**config.mk**
```make
export PLATFORM = asap7
export DESIGN_NAME = mem_arb_rr_flat
export DESIGN_NICKNAME = d
export VERILOG_FILES = /design/src/rtl/mem_arb_rr_if.sv /design/src/rtl/mem_arb_rr.sv /design/src/flat_wrapper.sv
export SDC_FILE = /design/constraint.sdc
export NUM_CORES = 1
export LEC_CHECK = 0
export ABC_AREA = 1
export BUFFER_PORTS_ARGS = -buffer_cell BUFx4_ASAP7_75t_R
export CAP_MARGIN = 20
export CORE_MARGIN = 1.2
export CORE_UTILIZATION = 40
export CORNER = WC
export DETAILED_ROUTE_END_ITERATION = 16
export MAX_ROUTING_LAYER = M5
export SLEW_MARGIN = 20
export SYNTH_ARGS = -nofsm -noshare
export SYNTH_HDL_FRONTEND = slang
export SYNTH_SLANG_ARGS = --single-unit
```
**constraint.sdc**
```tcl
# times in ps, capacitances in fF
create_clock -name clk_in -period 955 [get_ports clk_in]
set_input_delay 238.75 -clock clk_in [delete_from_list [all_inputs] [get_ports clk_in]]
set_output_delay 238.75 -clock clk_in [all_outputs]
set_load 1 [all_outputs]
```
**src/rtl/mem_arb_rr_if.sv**
```systemverilog
// Client request bus and byte-wide RAM port of the round-robin memory arbiter.
interface mem_arb_rr_if #(
  parameter int NUM_CH = 3,
  parameter int ADDR_W = 32,
  parameter int DATA_W = 32
);
  logic                       rdy_in;
  logic                       flush_in;
  logic [7:0]                 ram_rdata_in;
  logic [7:0]                 ram_wdata_out;
  logic [ADDR_W-1:0]          ram_addr_out;
  logic                       ram_rw_out;
  logic [NUM_CH-1:0]          req_en_in;
  logic [NUM_CH-1:0]          req_wr_in;
  logic [NUM_CH-1:0]          req_signed_in;
  logic [2*NUM_CH-1:0]        req_size_in;
  logic [ADDR_W*NUM_CH-1:0]   req_addr_in;
  logic [DATA_W*NUM_CH-1:0]   req_wdata_in;
  logic [NUM_CH-1:0]          gnt_out;
  logic [NUM_CH-1:0]          done_out;
  logic [DATA_W-1:0]          rdata_out;

  modport slave (
    input  rdy_in, flush_in, ram_rdata_in,
    input  req_en_in, req_wr_in, req_signed_in, req_size_in, req_addr_in, req_wdata_in,
    output ram_wdata_out, ram_addr_out, ram_rw_out, gnt_out, done_out, rdata_out
  );

  modport master (
    output rdy_in, flush_in, ram_rdata_in,
    output req_en_in, req_wr_in, req_signed_in, req_size_in, req_addr_in, req_wdata_in,
    input  ram_wdata_out, ram_addr_out, ram_rw_out, gnt_out, done_out, rdata_out
  );
endinterface

```
**src/rtl/mem_arb_rr.sv**
```systemverilog
// Round-robin arbiter serialising NUM_CH client accesses onto one 8-bit RAM port.
// Reads are sign/zero extended; flush aborts reads but lets a started write finish.
module mem_arb_rr #(
  parameter int NUM_CH = 3,
  parameter int ADDR_W = 32,
  parameter int DATA_W = 32
) (
  input  logic        clk_in,
  input  logic        rst_in,
  mem_arb_rr_if.slave bus
);
  localparam int NB = DATA_W / 8;
  localparam int IDX_W = (NB > 1) ? $clog2(NB) : 1;
  localparam int CH_W = $clog2(NUM_CH);
  localparam logic [1:0] MAX_SZ = 2'($clog2(NB));

  typedef enum logic [1:0] {IDLE = 2'd0, XFER = 2'd1, RTAIL = 2'd2} state_t;

  state_t             state_r;
  logic [CH_W-1:0]    rr_ptr_r;
  logic [CH_W-1:0]    ch_r;
  logic [NUM_CH-1:0]  gnt_r;
  logic [NUM_CH-1:0]  done_r;
  logic [DATA_W-1:0]  rdata_r;
  logic               wr_r;
  logic               sgn_r;
  logic [IDX_W-1:0]   last_r;
  logic [IDX_W-1:0]   idx_r;
  logic [ADDR_W-1:0]  addr_r;
  logic [DATA_W-1:0]  wdata_r;
  logic [DATA_W-1:0]  asm_r;

  logic [NUM_CH-1:0]  elig_s;
  logic               found_s;
  logic               hit_s;
  logic [CH_W-1:0]    scan_s;
  logic [CH_W-1:0]    win_s;
  logic [NUM_CH-1:0]  win_onehot_s;
  logic [1:0]         sz_raw_s;
  logic [1:0]         sz_s;
  logic [IDX_W-1:0]   last_s;
  logic [IDX_W-1:0]   cap_idx_s;
  logic [CH_W-1:0]    next_ptr_s;
  logic [DATA_W-1:0]  asm_full_s;
  logic               xfer_s;

  logic [ADDR_W-1:0]  addr_arr_s  [NUM_CH];
  logic [DATA_W-1:0]  wdata_arr_s [NUM_CH];
  logic [1:0]         size_arr_s  [NUM_CH];

  // Extends the assembled read value from the top bit of byte 'last'.
  function automatic logic [DATA_W-1:0] extend_f(input logic [DATA_W-1:0] v,
                                                 input logic [IDX_W-1:0] last,
                                                 input logic sgn);
    logic [DATA_W-1:0] r;
    logic              msb;
    msb = 1'b0;
    for (int j = 0; j < NB; j++) begin
      msb = (j == int'(last)) ? v[8*j+7] : msb;
    end
    for (int j = 0; j < NB; j++) begin
      r[8*j +: 8] = (j <= int'(last)) ? v[8*j +: 8] : {8{sgn & msb}};
    end
    return r;
  endfunction

  for (genvar c = 0; c < NUM_CH; c++) begin : g_unpack
    assign addr_arr_s[c]  = bus.req_addr_in[c*ADDR_W +: ADDR_W];
    assign wdata_arr_s[c] = bus.req_wdata_in[c*DATA_W +: DATA_W];
    assign size_arr_s[c]  = bus.req_size_in[c*2 +: 2];
  end

  // A channel being told done this cycle is not re-granted; flush blocks new reads.
  assign elig_s = bus.req_en_in & ~done_r & (bus.flush_in ? bus.req_wr_in : {NUM_CH{1'b1}});

  // Scan upward from rr_ptr with wrap; first eligible channel wins.
  always_comb begin
    found_s = 1'b0;
    hit_s   = 1'b0;
    scan_s  = '0;
    win_s   = '0;
    for (int k = 0; k < NUM_CH; k++) begin
      scan_s  = CH_W'((int'(rr_ptr_r) + k) % NUM_CH);
      hit_s   = ~found_s & elig_s[scan_s];
      win_s   = hit_s ? scan_s : win_s;
      found_s = found_s | hit_s;
    end
  end

  assign win_onehot_s = NUM_CH'(1) << win_s;
  assign sz_raw_s     = size_arr_s[win_s];
  assign sz_s         = (sz_raw_s > MAX_SZ) ? MAX_SZ : sz_raw_s;
  assign last_s       = IDX_W'((32'd1 << sz_s) - 32'd1);
  assign cap_idx_s    = idx_r - IDX_W'(1);
  assign next_ptr_s   = (ch_r == CH_W'(NUM_CH - 1)) ? '0 : ch_r + CH_W'(1);

  // Final read byte arrives during RTAIL and is merged before extension.
  always_comb begin
    asm_full_s = asm_r;
    asm_full_s[{last_r, 3'b000} +: 8] = bus.ram_rdata_in;
  end

  assign xfer_s            = (state_r == XFER);
  assign bus.ram_rw_out    = xfer_s & wr_r & bus.rdy_in;
  assign bus.ram_addr_out  = xfer_s ? addr_r + ADDR_W'(idx_r) : '0;
  assign bus.ram_wdata_out = (xfer_s & wr_r) ? wdata_r[{idx_r, 3'b000} +: 8] : 8'h00;
  assign bus.gnt_out       = gnt_r;
  assign bus.done_out      = done_r;
  assign bus.rdata_out     = rdata_r;

  // Transaction FSM, arbitration pointer and registered client outputs.
  always_ff @(posedge clk_in or posedge rst_in) begin
    if (rst_in) begin
      state_r  <= IDLE;
      rr_ptr_r <= '0;
      ch_r     <= '0;
      gnt_r    <= '0;
      done_r   <= '0;
      rdata_r  <= '0;
      wr_r     <= 1'b0;
      sgn_r    <= 1'b0;
      last_r   <= '0;
      idx_r    <= '0;
      addr_r   <= '0;
      wdata_r  <= '0;
      asm_r    <= '0;
    end else if (bus.rdy_in) begin
      done_r <= '0;
      case (state_r)
        IDLE: begin
          if (found_s) begin
            ch_r    <= win_s;
            gnt_r   <= win_onehot_s;
            wr_r    <= bus.req_wr_in[win_s];
            sgn_r   <= bus.req_signed_in[win_s];
            last_r  <= last_s;
            addr_r  <= addr_arr_s[win_s];
            wdata_r <= wdata_arr_s[win_s];
            idx_r   <= '0;
            asm_r   <= '0;
            state_r <= XFER;
          end
        end
        XFER: begin
          if (!wr_r && bus.flush_in) begin
            gnt_r   <= '0;
            state_r <= IDLE;
          end else begin
            if (!wr_r && idx_r != '0) begin
              asm_r[{cap_idx_s, 3'b000} +: 8] <= bus.ram_rdata_in;
            end
            if (idx_r == last_r) begin
              if (wr_r) begin
                done_r   <= gnt_r;
                gnt_r    <= '0;
                rr_ptr_r <= next_ptr_s;
                state_r  <= IDLE;
              end else begin
                state_r  <= RTAIL;
              end
            end else begin
              idx_r <= idx_r + IDX_W'(1);
            end
          end
        end
        RTAIL: begin
          if (bus.flush_in) begin
            gnt_r   <= '0;
            state_r <= IDLE;
          end else begin
            rdata_r  <= extend_f(asm_full_s, last_r, sgn_r);
            done_r   <= gnt_r;
            gnt_r    <= '0;
            rr_ptr_r <= next_ptr_s;
            state_r  <= IDLE;
          end
        end
        default: begin
          gnt_r   <= '0;
          state_r <= IDLE;
        end
      endcase
    end
  end
endmodule
```
**src/flat_wrapper.sv**
```systemverilog
// flat-port wrapper written by rule: the top's interface ports become plain ports
module mem_arb_rr_flat 
#(
  parameter int NUM_CH = 3,
  parameter int ADDR_W = 32,
  parameter int DATA_W = 32
)
  (clk_in, rst_in, bus_rdy_in, bus_flush_in, bus_ram_rdata_in, bus_req_en_in, bus_req_wr_in, bus_req_signed_in, bus_req_size_in, bus_req_addr_in, bus_req_wdata_in, bus_ram_wdata_out, bus_ram_addr_out, bus_ram_rw_out, bus_gnt_out, bus_done_out, bus_rdata_out);
  mem_arb_rr_if #(.NUM_CH(NUM_CH), .ADDR_W(ADDR_W), .DATA_W(DATA_W)) bus_i ();
  input  logic clk_in;
  input  logic rst_in;
  input wire logic [$bits(bus_i.rdy_in)-1:0] bus_rdy_in;
  input wire logic [$bits(bus_i.flush_in)-1:0] bus_flush_in;
  input wire logic [$bits(bus_i.ram_rdata_in)-1:0] bus_ram_rdata_in;
  input wire logic [$bits(bus_i.req_en_in)-1:0] bus_req_en_in;
  input wire logic [$bits(bus_i.req_wr_in)-1:0] bus_req_wr_in;
  input wire logic [$bits(bus_i.req_signed_in)-1:0] bus_req_signed_in;
  input wire logic [$bits(bus_i.req_size_in)-1:0] bus_req_size_in;
  input wire logic [$bits(bus_i.req_addr_in)-1:0] bus_req_addr_in;
  input wire logic [$bits(bus_i.req_wdata_in)-1:0] bus_req_wdata_in;
  output wire logic [$bits(bus_i.ram_wdata_out)-1:0] bus_ram_wdata_out;
  output wire logic [$bits(bus_i.ram_addr_out)-1:0] bus_ram_addr_out;
  output wire logic [$bits(bus_i.ram_rw_out)-1:0] bus_ram_rw_out;
  output wire logic [$bits(bus_i.gnt_out)-1:0] bus_gnt_out;
  output wire logic [$bits(bus_i.done_out)-1:0] bus_done_out;
  output wire logic [$bits(bus_i.rdata_out)-1:0] bus_rdata_out;
  assign bus_i.rdy_in = bus_rdy_in;
  assign bus_i.flush_in = bus_flush_in;
  assign bus_i.ram_rdata_in = bus_ram_rdata_in;
  assign bus_i.req_en_in = bus_req_en_in;
  assign bus_i.req_wr_in = bus_req_wr_in;
  assign bus_i.req_signed_in = bus_req_signed_in;
  assign bus_i.req_size_in = bus_req_size_in;
  assign bus_i.req_addr_in = bus_req_addr_in;
  assign bus_i.req_wdata_in = bus_req_wdata_in;
  assign bus_ram_wdata_out = bus_i.ram_wdata_out;
  assign bus_ram_addr_out = bus_i.ram_addr_out;
  assign bus_ram_rw_out = bus_i.ram_rw_out;
  assign bus_gnt_out = bus_i.gnt_out;
  assign bus_done_out = bus_i.done_out;
  assign bus_rdata_out = bus_i.rdata_out;
  mem_arb_rr #(.NUM_CH(NUM_CH), .ADDR_W(ADDR_W), .DATA_W(DATA_W)) u_core (.clk_in(clk_in), .rst_in(rst_in), .bus(bus_i));
endmodule
```
==> flow_metrics.tcl, run 1 <==
set metrics [dict create \
    status "complete, no violations" \
    tightest_slew_ps 230 \
    end_kind "output port" \
    yosysTopAreaCell "DFFASRHQNx1" \
    synthFlopType "DFFASRHQNx1" \
    synth-compound-area-share_pct 33.9 \
    area_growth_pct 32.1 \
    startpoint_type "flop" \
    total_power_w 0.000919 \
    drt-initial-drc-count 146 \
    r2r_cells 12 \
    yosys-top-cells-area "DFFASRHQNx1 37%, OAI21x1 15%, AOI22x1 7.5%" \
    dp_worst_setup_slack_ps 62.7 \
    clkLatencyLatePin_ps 129 \
    cts_tree "done" \
    critPathBufInv 4 \
    endpoint "bus_ram_addr_out[21]" \
    cap_violations 0 \
    drive_above_1_share_pct 31.9 \
    io_buffers 297 \
    dp_cells 1591 \
    viasPerCell 7.01 \
    fill_cells 1957 \
    clkPwrFrac_pct 14.9 \
    ff2ff_setup_slack_ps 264 \
    wl_per_cell_um 2.45 \
    clock.fmax_mhz 1070 \
    r2r-end "u_core.addr_r[8]$_DFFE_PP0P_" \
    grt_max_degree 86 \
    combPwrFrac_pct 58.3 \
    dr.pass1.iters 4 \
    ys_seq_area_share_pct 36.9 \
    final-instance-count-excl-fill 1651 \
    ys.warnings.count 1 \
    rsz0062_at_grt "yes" \
    switching_share_pct 44.2 \
    p_sw_w 0.000406 \
    pin_count 298 \
    num_vias 11576 \
    dp_hpwl_um 3180 \
    rows 69 \
    synth_adder_area_share_pct 0.144 \
    synth_top_area_share_pct 36.9 \
    post-route-period-util_pct 98.1 \
    slowest_stage "DFFASRHQNx1" \
    hold_viol_final 0 \
    path_clk_slew_ps 26 \
    syn-cell-area_um2 142 \
    cp_top_family "simple AND/OR/NAND/NOR gates" \
    root_buffer "BUFx4" \
    synth_comb_area_leader "compound AO/OA/AOI/OAI gates" \
    synth_cells 1055 \
    totalWireLength_um 4050 \
    numCtsBuffers 17 \
    postCtsHoldBufs 0 \
    vdd_drop_max_mv 1.87 \
    async_flop_share_pct 100 \
    synthXorXnorAreaFrac_pct 0.566 \
    finalMaxSlewViolations 0 \
    remaining_drc_errors 0 \
    startpoint "u_core.idx_r[0]$_DFFE_PP0P_" \
    synth_cell_type_count 38 \
    min_path_type "flop to flop" \
    setup_ws_ps 18.3 \
    p_leak_nw 2060 \
    dieArea_um2 450 \
    reg2reg_from "u_core.rr_ptr_r[1]$_DFFE_PP0P_" \
    diodes 0 \
    crit_chain "INVx2, NAND2x2, FAx1, INVx1, NOR2x1, NAND2x1, NOR2x1, NAND2x1, INVx2, NAND2x1, NOR2x1, AND3x4, AND3x1, OA21x2, BUFx6f" \
    wl_m4_um 389 \
    cp.arrival_ps 698 \
    intPower_w 0.000511 \
    finClkSkew_ps 9.34 \
    p_per_area_nw_per_um2 4910 \
    grt_pass1_vias 10869 \
    wl_m3_um 1880 \
    cp.required_ps 716 \
    slew_headroom_pct 28.3 \
    core-area_um2 349 \
    cts_buffer_depth 2 \
    cp_num_cells 15 \
    path_max_fanout 5 \
    antenna_left 0 \
    synth_area_per_cell_um2 0.134 \
    grt_pass1_wl_um 6110 \
    routabilityCongestion 0.626 \
    htreeDepth 4 \
    critPathMaxStageDelay_ps 99 \
    setup_viol 0 \
    fin_tns_setup_ps 0 \
    route.layer.m2.wl_um 1530 \
    finalCriticalPeriod_ps 937 \
    grtUsageTotal_pct 14.0 \
    yosys.area_share.simple_pct 18.3 \
    seqPwrFrac_pct 26.8 \
    cts_sinks 138 \
    crit_type "flop to output port" \
    start_util_pct 40.6 \
    die_height_um 21.2 \
    grt-ovfl-total 0 \
    ys_ff_latch 138 \
    die-width_um 21.2 \
    layout.nets 1720 \
]
==> how the worst min path moves through the flow <==
stage | from | slack, ps | endpoint | depth (start not counted)
floorplan | u_core.bus.rdata_out[16]$_DFFE_PP0P_ | 80 | u_core.bus.rdata_out[16]$_DFFE_PP0P_ | 1
global placement | u_core.bus.rdata_out[22]$_DFFE_PP0P_ | 84 | u_core.bus.rdata_out[22]$_DFFE_PP0P_ | 1
detailed placement | u_core.bus.rdata_out[22]$_DFFE_PP0P_ | 84 | u_core.bus.rdata_out[22]$_DFFE_PP0P_ | 1
CTS | u_core.bus.rdata_out[22]$_DFFE_PP0P_ | 85 | u_core.bus.rdata_out[22]$_DFFE_PP0P_ | 1
global route | u_core.bus.rdata_out[22]$_DFFE_PP0P_ | 88 | u_core.bus.rdata_out[22]$_DFFE_PP0P_ | 1
finish | u_core.bus.rdata_out[21]$_DFFE_PP0P_ | 85 | u_core.bus.rdata_out[21]$_DFFE_PP0P_ | 1
==> worst register-to-register path: stages (launching register included) <==
cell	delay, ps
DFFASRHQNx1	132
INVx2	31
NOR2x1	42
NAND3x1	51
NAND2x1	22
NOR2x1	22
NAND3x1	17
OAI21x1	57
INVx3	48
NOR2x2	77
BUFx2	101
AOI22x1	37
OAI21x1	21
==> power by group through the flow <==
| stage | Combinational, W | Clock, W | Sequential (W) |
|---|---|---|---|
| 6_report | 0.000536 | 0.000137 | 0.000247 |
| 5_1_grt | 0.000567 | 0.000143 | 0.000250 |
| 4_1_cts | 0.000531 | 0.000138 | 0.000247 |
| 3_5_place_dp | 0.000526 | 0 | 0.000249 |
| 3_3_place_gp | 0.000520 | 0 | 0.000251 |
| 2_1_floorplan | 0.000421 | 0 | 0.000242 |
==> kinds of logic after synthesis <==
| kind of cell | count (synthesis) |
|---|---|
| AO/OA/AOI/OAI | 400 |
| XOR/XNOR | 5 |
| adder cells (fa/ha/maj) | 1 |
| buffers and inverters | 237 |
| flip-flops | 138 |
| other | 1 |
| AND/OR/NAND/NOR | 273 |
==> per-layer routing <==
layer  global-route usage [%]  vias up  part of all wire [%]
M4                       3.99      208                   9.6
M1                          -     4324                     -
M3                       20.3      678                    46
M5                       4.65        0                   6.3
M6                          -        0                     0
M7                          -        -                     0
M2                       24.1     6366                    38
==> per-stage QoR <==
step / hold slack, ps / utilization [%] / instance area [um^2]
after detailed placement: 84.1 / 51.0 / 178
final: 84.5 / 53.6 / 187
after floorplan: 80.2 / - / 148
after global routing: 88.3 / 53.6 / 187
after CTS: 84.7 / 52.9 / 185
after global placement: 84.2 / 50.8 / 177
==> cells in the final DEF, fill, tap and decap left out, drive strengths merged, types with 4 or more instances in the layout <==
cell / instances
AOI21: 11
NAND2: 40
AOI22: 73
OAI21: 188
BUF: 367
AND2: 18
AND4: 8
OA21: 46
AO22: 37
NAND3: 15
TIEHI: 138
NOR3: 4
AND5: 4
NOR2: 120
AND3: 39
AO21: 34
OA22: 8
DFFASRHQN: 138
INV: 190
OR3: 21
==> sequential cells by signal, indices dropped and copies added (netlist names), 2 cells and up <==
signal                flops
u_core.asm_r             24
u_core.ch_r               2
u_core.wdata_r           32
u_core.addr_r            32
u_core.bus.gnt_out        3
u_core.bus.rdata_out     32
u_core.last_r             2
u_core.idx_r              2
u_core.rr_ptr_r           2
u_core.bus.done_out       3
u_core.state_r            2
==> timing repair <==
| action | CTS | global route |
|---|---|---|
| endpoints found under the hold margin | 0 | 0 |
| setup endpoints to repair | 19 | 16 |
| gates resized for setup | 15 | 11 |
| pin swaps | 10 | 11 |
| setup buffers | 12 | 12 |
==> cell usage after synthesis (4+ instances only) <==
cell / number
BUFx12f: 7
OR3x1: 21
NOR2x1: 117
AND3x1: 39
AO21x1: 34
AOI22x1: 73
AND4x1: 8
AND5x1: 4
NAND3x1: 15
BUFx6f: 8
OA21x2: 46
BUFx3: 9
INVx2: 5
BUFx2: 30
OAI21x1: 188
AOI21x1: 11
NAND2x1: 39
AND2x2: 18
AO22x1: 37
INVx1: 174
NOR3x1: 4
DFFASRHQNx1: 138
OA22x2: 8
==> layout make-up <==
type	count	area [um^2]	area share [%]
Inverter	181	8.19	4.38
Timing Repair Buffer	345	35.7	19.1
Multi-Input combinational cell	679	75.5	40.3
Tap cell	138	4.02	2.15
Clock buffer	22	4.27	2.28
Tie cell	138	6.04	3.23
Clock inverter	10	1.20	0.639
Sequential cell	138	52.3	28.0
(Power assumes the default switching activity.)
==> run 2: changes to the inputs <==
CORE_MARGIN = not set   (was 1.2)
==> flow_metrics.tcl, run 2 (same netlist as run 1, synthesis figures left out) <==
set metrics [dict create \
    status "complete, no violations" \
    dieArea_um2 433 \
    slew_headroom_pct 31.7 \
    finalMaxSlewViolations 0 \
    min_path_type "flop to flop" \
    core-area_um2 350 \
    path_max_fanout 5 \
    area_growth_pct 31.8 \
    start_util_pct 40.5 \
    drt-initial-drc-count 157 \
    tightest_slew_ps 218 \
    grt_pass1_vias 10862 \
    routabilityCongestion 0.600 \
    setup_viol 0 \
    cap_violations 0 \
    cts_sinks 138 \
    cts_tree "done" \
    p_leak_nw 2040 \
    dr.pass1.iters 3 \
    path_clk_slew_ps 24 \
    setup_ws_ps 19.6 \
    grt_pass1_wl_um 5900 \
    grt_max_degree 74 \
    post-route-period-util_pct 97.9 \
    dp_cells 1590 \
    finClkSkew_ps 8.06 \
    pin_count 298 \
    rows 69 \
    htreeDepth 4 \
    postCtsHoldBufs 0 \
    p_per_area_nw_per_um2 4910 \
    diodes 0 \
    dp_worst_setup_slack_ps 70.8 \
    grtUsageTotal_pct 14.2 \
    die-width_um 20.8 \
    layout_commonest_cell "BUFx4" \
    clkLatencyLatePin_ps 125 \
    totalWireLength_um 3920 \
    root_buffer "BUFx4" \
    clock.fmax_mhz 1070 \
    num_vias 11462 \
    antenna_left 0 \
    cts_buffer_depth 2 \
    end_kind "output port" \
    finalCriticalPeriod_ps 935 \
    final-instance-count-excl-fill 1642 \
    layout.nets 1711 \
    viasPerCell 6.98 \
    cp.required_ps 716 \
    die_height_um 20.8 \
    remaining_drc_errors 0 \
    fin_hold_ws_ps 84.1 \
    drive_above_1_share_pct 31.4 \
    wl_per_cell_um 2.38 \
    dp_hpwl_um 3080 \
    vdd_drop_max_mv 1.74 \
    grt-ovfl-total 0 \
    fill_cells 1946 \
    crit_type "flop to output port" \
    cp.arrival_ps 697 \
    layout_common_cells "297 x BUFx4, 188 x OAI21x1, 168 x INVx1" \
    startpoint_type "flop" \
    io_buffers 297 \
    hold_viol_final 0 \
    numCtsBuffers 17 \
]
-- run 2: cell count changes in the layout (fill, tap and decap cells not counted), sizes merged --
cell / previous run / this run
BUF: 367 / 358
CKINVDC: 1 / 2
INV: 190 / 189
-- run 2: final cells by class --
type                            instances  area, um^2  share of cell area (%)
Clock inverter                         10        1.37                   0.734
Inverter                              181        8.19                    4.39
Tie cell                              138        6.04                    3.23
Clock buffer                           22        4.23                    2.26
Timing Repair Buffer                  336        35.1                    18.8
Tap cell                              138        4.02                    2.16
Multi-Input combinational cell        679        75.5                    40.4
Sequential cell                       138        52.3                    28.0
-- run 2: final timing paths --
path                       slack, ps                                   end                                  from  cells after the start
min                               84  u_core.bus.rdata_out[16]$_DFFE_PP0P_  u_core.bus.rdata_out[16]$_DFFE_PP0P_                      1
max                               20                  bus_ram_addr_out[20]          u_core.addr_r[0]$_DFFE_PP0P_                     13
max in group asynchronous        627         u_core.addr_r[18]$_DFFE_PP0P_                                rst_in                      4
min in group asynchronous        134        u_core.wdata_r[17]$_DFFE_PP0P_                                rst_in                      2
min reg2reg                       84  u_core.bus.rdata_out[16]$_DFFE_PP0P_  u_core.bus.rdata_out[16]$_DFFE_PP0P_                      1
max reg2reg                      251           u_core.asm_r[8]$_DFFE_PP0P_         u_core.state_r[1]$_DFFE_PP0P_                      8
-- run 2: where the power goes --
| group | total, W | switching (W) | internal (W) |
|---|---|---|---|
| registers | 0.000246 | 0.0000372 | 0.000208 |
| clock network | 0.000135 | 0.0000591 | 0.0000763 |
| logic | 0.000535 | 0.000308 | 0.000225 |
| total | 0.000916 | 0.000405 | 0.000510 |
-- run 2: repair_timing --
item	CTS	global route
setup buffers	9	5
pin swaps	4	3
setup endpoints to repair	18	12
cloned	0	0
resized for setup	8	7
-- run 2: stage by stage --
stage	setup TNS [ps]	power [W]	cell area [um^2]	utilization [%]
3_3_place_gp	0	0.000770	178	50.8
4_1_cts	0	0.000909	184	52.6
6_report	0	0.000916	187	53.3
3_5_place_dp	0	0.000773	178	50.8
5_1_grt	-21.3	0.000955	187	53.3
2_1_floorplan	0	0.000663	148	-
-- run 2: worst max-delay path, stage by stage, from the launching register on --
cell and delay, ps:
DFFASRHQNx1 99, INVx2 28, NAND2x2 20, FAx1 42, INVx1 32, NOR2x1 27
NAND2x1 29, NOR2x2 34, NAND2x1 32, NOR2x1 40, AND4x2 79, XOR2x2 43
NOR2x1 14, BUFx4 51
-- run 2: routing by layer --
metal / vias up / global-route usage, % / wire length (um)
M1: 4306 / - / -
M2: 6293 / 24.0 / 1450
M3: 673 / 21.2 / 1860
M4: 190 / 4.39 / 393
M5: 0 / 3.93 / 203
M6: 0 / - / 0
M7: - / - / 0
